File: config.mk
export PLATFORM = asap7
export DESIGN_NAME = trap_dump_ctrl
export DESIGN_NICKNAME = d
export VERILOG_FILES = /design/src/rtl/trap_dump_ctrl.sv
export SDC_FILE = /design/constraint.sdc
export NUM_CORES = 1
export LEC_CHECK = 0
export ABC_CLOCK_PERIOD_IN_PS = 230
export BUFFER_PORTS_ARGS = -buffer_cell BUFx3_ASAP7_75t_R
export CAP_MARGIN = 40
export CORE_MARGIN = 1
export CORE_UTILIZATION = 23
export CORNER = BC
export DETAILED_ROUTE_END_ITERATION = 12
export SETUP_SLACK_MARGIN = 10.0
export SLEW_MARGIN = 20
export SYNTH_ARGS = -nofsm -noshare
export SYNTH_HDL_FRONTEND = slang
export SYNTH_SLANG_ARGS = --single-unit
File: constraint.sdc
# times in ps, capacitances in fF
create_clock -name clk -period 230 [get_ports clk]
set_clock_uncertainty 15 [all_clocks]
set_input_delay 0 -clock clk [delete_from_list [all_inputs] [get_ports clk]]
set_output_delay 0 -clock clk [all_outputs]
set_load 2 [all_outputs]
File: src/rtl/trap_dump_ctrl.sv
// trap_dump_ctrl: end-of-run controller for the DLX cores.
// It watches retiring instructions. On the halt trap it freezes the core, and
// on a watchdog expiry (only when TRAP_WATCHDOG_EN is defined) it does the same.
// It then streams DUMP_COUNT words of data memory, starting at DUMP_BASE,
// over a valid/ready port.
// Optional feature macro: TRAP_WATCHDOG_EN (watchdog on RUN cycles).
module trap_dump_ctrl #(
    parameter int                 INSTR_W    = 32,
    parameter int                 ADDR_W     = 10,
    parameter int                 DATA_W     = 8,
    parameter logic [INSTR_W-1:0] TRAP_WORD  = 'h44000300,
    parameter int                 DUMP_BASE  = 0,
    parameter int                 DUMP_COUNT = 1024,
    parameter int                 TIMEOUT    = 2500,
    parameter int                 CNT_W      = 16
) (
    input  logic               clk,
    input  logic               rst_n,
    input  logic [INSTR_W-1:0] instr,
    input  logic               instr_valid,
    output logic               halt,
    output logic               mem_rd_en,
    output logic [ADDR_W-1:0]  mem_rd_addr,
    input  logic [DATA_W-1:0]  mem_rd_data,
    output logic               dump_valid,
    input  logic               dump_ready,
    output logic [DATA_W-1:0]  dump_data,
    output logic               dump_last,
    output logic               done,
    output logic               timeout,
    output logic [CNT_W-1:0]   cycle_count
);

    localparam logic [ADDR_W-1:0] BASE_ADDR = ADDR_W'(DUMP_BASE);
    localparam logic [ADDR_W-1:0] LAST_IDX  = ADDR_W'(DUMP_COUNT - 1);

    typedef enum logic [2:0] {RUN, RD, CAP, SEND, DONE} state_t;

    state_t              state, state_n;
    logic [ADDR_W-1:0]   addr;
    logic [ADDR_W-1:0]   beat_idx;
    logic [DATA_W-1:0]   data_q;
    logic                trap_hit;
    logic                wd_hit;
    logic                is_last;

    assign trap_hit = instr_valid && (instr == TRAP_WORD);
    assign is_last  = (beat_idx == LAST_IDX);

`ifdef TRAP_WATCHDOG_EN
    logic timeout_q;

    assign wd_hit  = (cycle_count == CNT_W'(TIMEOUT - 1));
    assign timeout = timeout_q;

    // Sticky record that RUN was ended by the watchdog; a trap in the same cycle wins.
    always_ff @(posedge clk or negedge rst_n) begin
        if (!rst_n)
            timeout_q <= 1'b0;
        else if (state == RUN && wd_hit && !trap_hit)
            timeout_q <= 1'b1;
    end
`else
    assign wd_hit  = 1'b0;
    // Without the watchdog, TIMEOUT has no meaning, so timeout is constant 0.
    assign timeout = (TIMEOUT < 0);
`endif

    // State register.
    always_ff @(posedge clk or negedge rst_n) begin
        if (!rst_n)
            state <= RUN;
        else
            state <= state_n;
    end

    // Next-state logic. Each beat is RD -> CAP -> SEND, so a beat takes at least 3 cycles.
    always_comb begin
        state_n = state;
        case (state)
            RUN:     if (trap_hit || wd_hit) state_n = RD;
            RD:      state_n = CAP;
            CAP:     state_n = SEND;
            SEND:    if (dump_ready) state_n = is_last ? DONE : RD;
            DONE:    state_n = DONE;
            default: state_n = RUN;
        endcase
    end

    // Datapath: the cycle counter runs only in RUN, read data is captured in CAP,
    // and the address advances on a handshake of any beat except the last.
    always_ff @(posedge clk or negedge rst_n) begin
        if (!rst_n) begin
            cycle_count <= '0;
            addr        <= BASE_ADDR;
            beat_idx    <= '0;
            data_q      <= '0;
        end else begin
            case (state)
                RUN: if (cycle_count != {CNT_W{1'b1}}) cycle_count <= cycle_count + 1'b1;
                CAP: data_q <= mem_rd_data;
                SEND: if (dump_ready && !is_last) begin
                    addr     <= addr + 1'b1;
                    beat_idx <= beat_idx + 1'b1;
                end
                default: ;
            endcase
        end
    end

    assign halt        = (state != RUN);
    assign mem_rd_en   = (state == RD);
    // The address is gated to 0 outside RD, so every output reads 0 in reset.
    assign mem_rd_addr = (state == RD) ? addr : '0;
    assign dump_valid  = (state == SEND);
    assign dump_last   = (state == SEND) && is_last;
    assign dump_data   = data_q;
    assign done        = (state == DONE);

endmodule

**Word-level counts from Yosys, hierarchy flattened**

Cells that the tools add are included.

- Flip-flop bits (word level): 47
- Bits of input ports: 44
- Output and inout port bits: 40
- Logic and storage cells: 31

- Add/sub/neg operators: 3
- Equality and inequality tests: 9
- Muxes and demuxes: 5
- Reduce and logical (&&, ||, !) cells: 9

Operators with widths:

| operator | number |
|---|---|
| $eq A32 B31 Y1 const B | 1 |
| $add A10 B1 Y10 const B | 2 |
| $add A16 B1 Y16 const B | 1 |
| $ne A16 B16 Y1 const B | 1 |
| $pmux W3 S5 | 1 |
| $eq A10 B10 Y1 const B | 1 |
| $mux W10 | 1 |
| $mux W3 | 3 |
| $eq A3 B2 Y1 const B | 2 |
| $reduce_and A2 Y1 | 3 |
| $eq A3 B1 Y1 const B | 1 |
| $eq A3 B3 Y1 const B | 1 |
| $logic_and A1 B1 Y1 | 3 |
| $logic_not A3 Y1 | 1 |
| $reduce_bool A3 Y1 | 1 |
| $ne A2 B1 Y1 const B | 1 |
| $ne A2 B2 Y1 const B | 1 |
| $logic_not A1 Y1 | 1 |

**Longest topological paths before layout**

Gate-level depths: netlist of the first run.

- Word-level depth: 4
- Gate-level depth with buffers: 6
- Mapped depth without buffers: 5

**Worst setup path before layout of the first run**

No wires, ideal clock.

- Path type: reg2reg
- From: register state[2]
- To: register addr[9]
- Library setup time: 14.7 ps
- Arrival: 198.0 ps
- Slack: 2.3 ps
- Cell stages (with the launch flop): 6
- Path buffers: 0
- Clock period less this slack: 227.7 ps
- Cells stage by stage: DFFASRHQNx1 > INVx1 > OR4x1 > OR4x1 > OR5x1 > XOR2x2

- Cells in the longest elaborated chain, start to end: 2

Ends and longest elaborated chain:

| what | line | text |
|---|---|---|
| start, declared | 39 | `state_t state, state_n;` |
| start signal, assigned | 74 | `state <= state_n;` |
| $eq A3 B2 Y1 | 99 | `case (state)` |
| $reduce_and A2 Y1 (no line) | - |  |
| end signal, assigned | 103 | `addr <= addr + 1'b1;` |
| end, declared | 40 | `logic [ADDR_W-1:0] addr;` |

No other way between the ends.
A chain may end at the register's enable or synchronous reset.

**Final worst setup path of the first run**

- From: register cycle_count[3]
- To: register cycle_count[12]

- Cells in the longest elaborated chain, start to end: 2
- Elaborated cells on any way between the ends: 3

Ends and longest elaborated chain:

| what | line | text |
|---|---|---|
| start, declared | 31 | `output logic [CNT_W-1:0] cycle_count` |
| start signal, assigned | 100 | `RUN: if (cycle_count != {CNT_W{1'b1}}) cycle_count <= cycle_count + 1'b1;` |
| branches (longest 2 deep; another with $add A16 B1 Y16) | - |  |

Parallel ways; which one is timed is not known.

==> out/qor.yml, run 1 <==
max-cap-violations: 0
port_buffer_cells: 82
cellLeakagePower_nw: 29.1
synth_seq_cells: 47
core_sq_um: 150
detail_route.first_pass.iterations: 3
setup.worst_path.end_class: "flop"
finalWeightedCongestion: 0.559
power.switching_w: 0.000513
h_tree_lvls: 2
cp.required_ps: 245
pre_cts_ws_ps: 14.5
end_of_the_worst_register_to_register_path: "cycle_count[12]"
drc: 0
summed_negative_setup_slack_over_all_endpoints_ps: 0
final_layout_size_suffix_gt1_share_pct: 47.6
first_iter_violations: 63
routed_wire_length_per_instance_um: 1.48
numCtsBuffers: 5
initial_utilization_pct: 23.6
clk_transition_reported_paths_ps: 24
horizontal_die_dimension_um: 14.4
max_clock_freq_mhz: 4570
pin_count_of_the_biggest_net_entering_global_routing: 48
setup_slack_ps: 11.0
m3_wirelength_um: 387
average_instance_area_after_synthesis_sq_um: 0.153
power.share.combinational_pct: 50.6
dieArea_sq_um: 208
rsz_0062_raised_after_global_routing: "yes"
cts-root-to-sink-buffers: 2
drt-vias-per-instance: 5.39
arrival_ps: 234
slew_headroom_pct: 51.9
hold_viol_final: 0
grt_pass1_vias: 2933
timing.setup.critical_path_class: "flop to flop"
route.m4.wl_um: 90
tightest_slew_ps: 154
power_switching_share_pct: 35.0
die_height_um: 14.4
diodes: 0
power.share.clock_pct: 13.5
highest-signal-layer: "M5"
slew_viol_final: 0
final_wirelength_um: 788
wl_m2_um: 293
number_of_instances_in_the_synthesized_netlist: 231
power_frac_seq_pct: 35.9
mostFrequentLayoutCells: "BUFx3, BUFx2, DFFASRHQNx1, TIEHIx1, INVx1"
row_count: 45
dr_total_vias: 2872
placement.cell_area_sq_um: 49.1
first_pass_grt_wire_length_mm: 1.36
ios: 84
synth.distinct_cells: 28
finish.utilization_pct: 36.0
status: "finished, final reports clean"
vdd_ir_drop_max_uv: 4270
layout_commonest_cell: "BUFx3"
period_share_pct: 95.2
design.final.nets: 486
critPathMaxFanout: 9
dpl.hpwl_um: 600
power.internal_w: 0.000952
crit_path_start_kind: "flop"
worst_min_delay_path_category: "input port to asynchronous set/reset pin"
syn2layout_area_growth_pct: 52.8
reg2reg_depth: 5
power_per_cell_area_mw_per_mm2: 27100
tritoncts_num_sinks: 47
yosys_warnings: 1
tritoncts: "done"
cts_root_buffer: "BUFx4"
later_pin_clock_latency_in_the_skew_report_ps: 45
layout_min_cycle_time_ps: 219
setup-violations-final: 0
total_global_route_track_usage_pct: 4.84
final_area_sq_um: 54.2
detail-route-antenna-nets: 0
endpoint: "cycle_count[12]"
mappedNetlistArea_sq_um: 35.4
grt_overflow_total: 0
worst-r2r-setup-slack_ps: 11
seq_area_frac_synth_pct: 50.3
p_total_w: 0.00147
timing.rr.start: "cycle_count[3]"
critical_path.startpoint: "cycle_count[3]"
==> per-stage QoR <==
| step | instances | hold slack, ps |
|---|---|---|
| floorplan | 277 | -31.9 |
| global placement | 469 | -0.949 |
| detailed placement | 469 | -0.789 |
| CTS | 530 | 3.35 |
| global route | 533 | 4.51 |
| finish | 533 | 0.346 |
==> how the worst min path moves through the flow <==
stage,startpoint,endpoint,slack (ps),cells after the start
floorplan,rst_n,addr[0],-32,0
global placement,mem_rd_data[3],dump_data[3],-0.9,2
detailed placement,mem_rd_data[0],dump_data[0],-0.8,2
CTS,dump_ready,state[2],3,6
global route,dump_ready,state[2],5,6
finish,rst_n,cycle_count[0],0.3,4
==> layer usage <==
metal / vias up / track usage, %
M1: 1122 / -
M2: 1559 / 10.2
M3: 164 / 9.85
M4: 27 / 2.65
M5: 0 / 0.888
M6: 0 / 0
M7: - / 0
==> cell families (layout without fill, tap and decap cells) <==
logic type,Yosys count,count (layout),synth area share [%]
compound gates,19,19,5.47
xor+xnor,29,29,13.5
buf+inv,40,206,5.27
other cells,2,48,0.247
simple gates,94,94,25.3
flops,47,47,50.3
==> critical path: stages, from the launching register on <==
cell and delay (ps):
DFFASRHQNx1 49, OR4x1 31, OR4x2 41, OR3x2 37, AND4x1 20, XNOR2x1 9
==> cells in the mapped netlist <==
cell,number,area (sq um)
AND4x1,4,0.408
OA21x2,3,0.306
AOI211x1,1,0.175
OR3x1,18,1.57
NOR2x1,25,2.19
TIEHIx1,1,0.0437
XOR2x2,16,2.57
AND3x2,1,0.102
AND3x1,8,0.700
TIELOx1,1,0.0437
XNOR2x1,9,1.57
OAI21x1,2,0.233
OR4x2,1,0.117
AO21x1,11,0.962
BUFx2,4,0.292
AOI22x1,1,0.146
OR3x2,1,0.102
NOR3x1,2,0.321
NAND2x1,1,0.0875
OA211x2,1,0.117
XNOR2x2,4,0.642
INVx1,36,1.57
OR4x1,16,1.63
DFFASRHQNx1,47,17.8
OR5x1,6,0.700
AND2x2,3,0.262
OR2x2,7,0.612
AND2x4,1,0.146
==> layout make-up <==
| class | count | area, sq um |
|---|---|---|
| fill | 720 | 96.1 |
| sequential | 47 | 17.8 |
| multi-input combinational | 142 | 15.7 |
| timing repair buffer | 162 | 13.4 |
| tap | 90 | 2.62 |
| tie | 48 | 2.10 |
| inverter | 36 | 1.59 |
| clock buffer | 6 | 0.744 |
| clock inverter | 2 | 0.175 |
==> flip-flops by register name, summed over array words and instances (netlist names) <==
register	count
beat_idx	10
dump_data	8
addr	10
cycle_count	16
state	3
==> power by group through the flow <==
stage | combinational, W | sequential, W | clock (W)
finish | 0.000742 | 0.000526 | 0.000198
floorplan | 0.000392 | 0.000559 | 0
global route | 0.000778 | 0.000535 | 0.000209
global placement | 0.000665 | 0.000533 | 0
detailed placement | 0.000668 | 0.000535 | 0
CTS | 0.000734 | 0.000527 | 0.000201
==> what timing repair did <==
action,in CTS,in global routing
hold endpoints to repair,58,0
setup buffers,0,3
setup endpoints to repair,11,13
hold buffers,53,0
gates cloned,0,0
resized for setup,1,1
pin swaps,0,2
(Power assumes the default switching activity.)
==> inputs of run 2 (changes only) <==
--- a/config.mk
+++ b/config.mk
@@ -12,6 +12,7 @@
 export CORE_UTILIZATION = 23
 export CORNER = BC
 export DETAILED_ROUTE_END_ITERATION = 12
+export PLACE_DENSITY = 0.53
 export SETUP_SLACK_MARGIN = 10.0
 export SLEW_MARGIN = 20
 export SYNTH_ARGS = -nofsm -noshare
==> run 2 against run 1 <==
Against the previous run: critical path depth unchanged; non-clock buffer count up 1; wire length down 2.8%; sequential share of layout area up 0.071 points; sequential power about the same; utilization down 0.078 points; fmax down 0.15%; largest power group unchanged.
==> out/qor.yml, run 2 (synthesized netlist as in run 1, its figures left out) <==
pre_cts_ws_ps: 14.1
routed_wire_length_per_instance_um: 1.43
p_total_w: 0.00141
drc: 0
layout_min_cycle_time_ps: 219
diodes: 0
crit_path_start_kind: "flop"
cp.buffers_inverters: 0
detail-route-antenna-nets: 0
die_height_um: 14.4
clk_transition_reported_paths_ps: 21
timing.setup.critical_path_class: "flop to flop"
filler_cell_count: 721
timing.critical_path.max_delay_family: "simple AND/OR/NAND/NOR gates"
cts_root_buffer: "BUFx4"
slew_headroom_pct: 48.7
max_clock_freq_mhz: 4560
drt-vias-per-instance: 5.29
power_per_cell_area_mw_per_mm2: 26200
hold_viol_final: 0
fin_cells: 534
critPathMaxFanout: 6
cellLeakagePower_nw: 29.0
initial_utilization_pct: 23.6
arrival_ps: 234
max-cap-violations: 0
horizontal_die_dimension_um: 14.4
core_sq_um: 150
first_pass_grt_wire_length_mm: 1.29
period_share_pct: 95.3
pin_count_of_the_biggest_net_entering_global_routing: 48
slew_viol_final: 0
placed_cells_incl_taps: 469
design.final.nets: 487
vdd_ir_drop_max_uv: 4530
h_tree_lvls: 2
largest_reg_flops: 16
tightest_slew_ps: 164
tritoncts: "done"
rsz_0062_raised_after_global_routing: "yes"
syn2layout_area_growth_pct: 52.4
later_pin_clock_latency_in_the_skew_report_ps: 43
dieArea_sq_um: 208
row_count: 45
biggestRegsByFlops: "cycle_count: 16 flops, addr: 10 flops, beat_idx: 10 flops"
grt_overflow_total: 0
crit_path_cell_trace: "OR4x1 > OR4x2 > NOR3x1 > OR5x1 > XNOR2x2"
dpl.hpwl_um: 582
finish.utilization_pct: 36.0
final_wirelength_um: 766
status: "finished, final reports clean"
layout_commonest_cell: "BUFx3"
ios: 84
max_flop_register: "cycle_count"
dr_total_vias: 2824
critPathSlowestCell: "DFFASRHQNx1"
worst_min_delay_path_category: "input port to asynchronous set/reset pin"
setup.worst_path.end_class: "flop"
grt_pass1_vias: 2834
tritoncts_num_sinks: 47
final_layout_size_suffix_gt1_share_pct: 48.0
first_iter_violations: 49
cts-root-to-sink-buffers: 2
total_global_route_track_usage_pct: 4.69
summed_negative_setup_slack_over_all_endpoints_ps: 0
detail_route.first_pass.iterations: 3
mostFrequentLayoutCells: "BUFx3, BUFx2, DFFASRHQNx1, TIEHIx1, INVx1"
finalWeightedCongestion: 0.551
numCtsBuffers: 5
setup_slack_ps: 10.7
port_buffer_cells: 82
cp.required_ps: 245
setup-violations-final: 0
crit_path_max_incr_delay_ps: 48
-- run 2: cell count changes in the layout (fill, tap and decap cells not counted) --
cell,previous run,this run
BUFx12,1,0
OR4x2,2,3
OR4x1,15,14
INVx5,1,0
BUFx3,109,108
INVx3,1,2
BUFx2,53,56
-- run 2: worst reg2reg max path: cells and delay by family (launching register included) --
kind / cells / stage delay (ps)
DFF: 1 / 48
xor gates and xnor gates: 1 / 21
and+or+nand+nor: 4 / 121
-- run 2: layout make-up --
type,count,area (sq um),share of cell area [%]
sequential,47,17.8,33.0
multi-input combinational,142,15.7,29.1
timing repair buffer,163,13.5,24.9
tap,90,2.62,4.86
tie,48,2.10,3.89
inverter,36,1.59,2.94
clock buffer,6,0.583,1.08
clock inverter,2,0.146,0.270
-- run 2: per-stage QoR --
stage	cell area, sq um	hold WS [ps]
floorplan	37.5	-31.9
global placement	49.1	-0.958
detailed placement	49.1	-0.795
CTS	53.8	0.589
global route	54.0	1.77
finish	54.0	1.80
-- run 2: worst paths after layout --
check | startpoint | end | slack (ps) | cells past startpoint
max in group asynchronous | rst_n | addr[4] | 161 | 4
min in group clk | dump_ready | state[2] | 2 | 6
min reg2reg | cycle_count[15] | cycle_count[15] | 26 | 1
max | cycle_count[2] | cycle_count[13] | 11 | 5
max reg2reg | cycle_count[2] | cycle_count[13] | 11 | 5
min | rst_n | cycle_count[1] | 2 | 4
-- run 2: where the power goes --
part / switching, W / total, W / internal, W / leakage (nW)
Combinational: 0.000304 / 0.000725 / 0.000421 / 23.2
Clock: 0.000102 / 0.000164 / 0.0000626 / 0.522
Sequential: 0.0000920 / 0.000526 / 0.000434 / 5.29
-- run 2: what timing repair did --
item,in CTS,in global routing
hold buffers,55,0
hold endpoints to repair,59,0
endpoints found under the setup margin,11,10
setup buffers,0,2
pin swaps,0,2
gates resized for setup,1,2
-- run 2: metal layers --
metal  routed length (um)  GRT usage [%]
M2                    293           9.74
M3                    362           9.06
M4                     90           3.03
M5                     19           1.16
M6                      0              0
M7                      0              0
==> inputs of run 3 (changes only) <==
--- a/config.mk
+++ b/config.mk
@@ -5,14 +5,13 @@
 export SDC_FILE = /design/constraint.sdc
 export NUM_CORES = 1
 export LEC_CHECK = 0
-export ABC_CLOCK_PERIOD_IN_PS = 230
 export BUFFER_PORTS_ARGS = -buffer_cell BUFx3_ASAP7_75t_R
 export CAP_MARGIN = 40
 export CORE_MARGIN = 1
 export CORE_UTILIZATION = 23
 export CORNER = BC
 export DETAILED_ROUTE_END_ITERATION = 12
-export PLACE_DENSITY = 0.53
+export PLACE_DENSITY = 0.52
 export SETUP_SLACK_MARGIN = 10.0
 export SLEW_MARGIN = 20
 export SYNTH_ARGS = -nofsm -noshare
==> constraint.sdc (replaced) <==
# times in ps, capacitances in fF
create_clock -name clk -period 267 [get_ports clk]
set_clock_uncertainty 15 [all_clocks]
set_input_delay 0 -clock clk [delete_from_list [all_inputs] [get_ports clk]]
set_output_delay 0 -clock clk [all_outputs]
set_load 2 [all_outputs]
==> run 3 against run 2 <==
Against the previous run: the run now ends with negative hold slack unresolved; global-route usage down 0.088 points; combinational power down 28%; worst hold slack worse by 4.4 ps; critical path depth unchanged; critical endpoint is now addr[9]; final cell count down 4.7%; non-clock buffer count down 25; count of clock-buffer cells in the layout down 1; sequential power down 7.8%; die area unchanged; fmax down 8.3%; clock power down 7%.
==> out/qor.yml, run 3 (synthesized netlist as in run 1, its figures left out) <==
cpMostUsedCell: "OR4x1"
routed_wire_length_per_instance_um: 1.47
timing.critical_path.max_delay_family: "simple AND/OR/NAND/NOR gates"
power_per_cell_area_mw_per_mm2: 22400
slew_headroom_pct: 50.4
clk_transition_reported_paths_ps: 24
setup.worst_path.end_class: "flop"
mostFrequentLayoutCells: "BUFx3, BUFx2, DFFASRHQNx1, TIEHIx1, INVx1"
max-cap-violations: 0
die_height_um: 14.4
grt_overflow_total: 0
pre_cts_ws_ps: 30.0
layout_min_cycle_time_ps: 239
setup_slack_ps: 27.9
drc: 0
arrival_ps: 257
grtUsagem3_pct: 9.21
core_sq_um: 150
holdBufCountCts: 55
diodes: 0
layout_commonest_cell: "BUFx3"
post-cts-setup-buffer-count: 0
dieArea_sq_um: 208
worst_min_delay_path_category: "input port to asynchronous set/reset pin"
grt.m4_usage_pct: 2.03
placement.cell_area_sq_um: 47.0
h_tree_lvls: 2
design.final.nets: 462
m3_wirelength_um: 353
first_iter_violations: 71
final_area_sq_um: 51.8
detail_route.first_pass.iterations: 2
timing.setup.critical_path_class: "flop to flop"
groute.layer.m2.usage_pct: 9.27
critPathMaxFanout: 7
hold_viol_final: 9
ios: 84
pin_count_of_the_biggest_net_entering_global_routing: 48
horizontal_die_dimension_um: 14.4
cp.buffers_inverters: 1
post_cts_sizing: 0
cp.required_ps: 285
final_wirelength_um: 746
crit_path_cell_trace: "INVx1 > OR4x1 > OR4x1 > OR5x1 > XOR2x2"
route.m4.wl_um: 63
vdd_ir_drop_max_uv: 4150
largest_reg_flops: 16
final_layout_size_suffix_gt1_share_pct: 43.9
detail-route-antenna-nets: 0
tightest_slew_ps: 159
drt-vias-per-instance: 5.40
tritoncts_num_sinks: 47
wl_m2_um: 275
max_clock_freq_mhz: 4180
slew_viol_final: 0
violations: "negative hold slack"
period_share_pct: 89.6
row_count: 45
gr-max-usage-layer: "M2"
grt_pass1_vias: 2882
total_global_route_track_usage_pct: 4.60
cts-root-to-sink-buffers: 2
cts_root_buffer: "BUFx4"
finalWeightedCongestion: 0.537
syn2layout_area_growth_pct: 46.3
whs_ps: -2.57
first_pass_grt_wire_length_mm: 1.27
critPathSlowestCell: "DFFASRHQNx1"
setup-violations-final: 0
timing.rr.start: "state[2]"
tritoncts: "done"
dpl.hpwl_um: 563
numCtsBuffers: 5
crit_path_max_incr_delay_ps: 53
worst-r2r-setup-slack_ps: 28
cellLeakagePower_nw: 26.6
summed_negative_setup_slack_over_all_endpoints_ps: 0
biggestRegsByFlops: "cycle_count: 16 flops, addr: 10 flops, beat_idx: 10 flops"
end_of_the_worst_register_to_register_path: "addr[9]"
port_buffer_cells: 82
max_flop_register: "cycle_count"
reg2reg_depth: 5
dr_total_vias: 2750
crit_path_start_kind: "flop"
status: "finished with violations"
later_pin_clock_latency_in_the_skew_report_ps: 46
initial_utilization_pct: 23.6
rsz_0062_raised_after_global_routing: "no"
-- run 3: final cells by class --
cell class	count	area (sq um)
clock buffer	5	0.510
tap	90	2.62
fill	708	98.4
timing repair buffer	138	11.3
clock inverter	3	0.277
tie	48	2.10
multi-input combinational	142	15.7
inverter	36	1.57
sequential	47	17.8
-- run 3: power breakdown --
part	internal [W]	total [W]	switching (W)	leakage (nW)
Clock	0.0000536	0.000152	0.0000983	0.593
Sequential	0.000373	0.000485	0.000112	5.29
Combinational	0.000307	0.000523	0.000216	20.7
Total	0.000734	0.00116	0.000425	26.6
-- run 3: how the worst max path moves through the flow --
stage              end  cells after the start      from
4_1_cts        addr[9]                      5  state[2]
5_1_grt        addr[9]                      5  state[2]
3_3_place_gp   addr[9]                      5  state[2]
2_1_floorplan  addr[9]                      5  state[2]
6_report       addr[9]                      5  state[2]
3_5_place_dp   addr[9]                      5  state[2]
-- run 3: metrics by stage --
step                      instances  hold WS, ps  power [W]  utilization [%]
after floorplan                 277        -31.9   0.000819                -
after global placement          446       -0.801   0.000965             31.3
after detailed placement        446       -0.804   0.000967             31.3
after CTS                       509         3.44    0.00117             34.5
after global routing            509         5.06    0.00121             34.5
final                           509        -2.57    0.00116             34.5
-- run 3: tightest hold or removal path, stage by stage --
cell	delay [ps]
BUFx2	10
BUFx2	11
BUFx3	11
BUFx2	58
-- run 3: metal layers --
metal / vias to the layer above / part of all wire (%)
M7: - / 0
M6: 0 / 0
M5: 0 / 7.1
M4: 61 / 8.4
M3: 136 / 47
M2: 1478 / 37
M1: 1075 / -
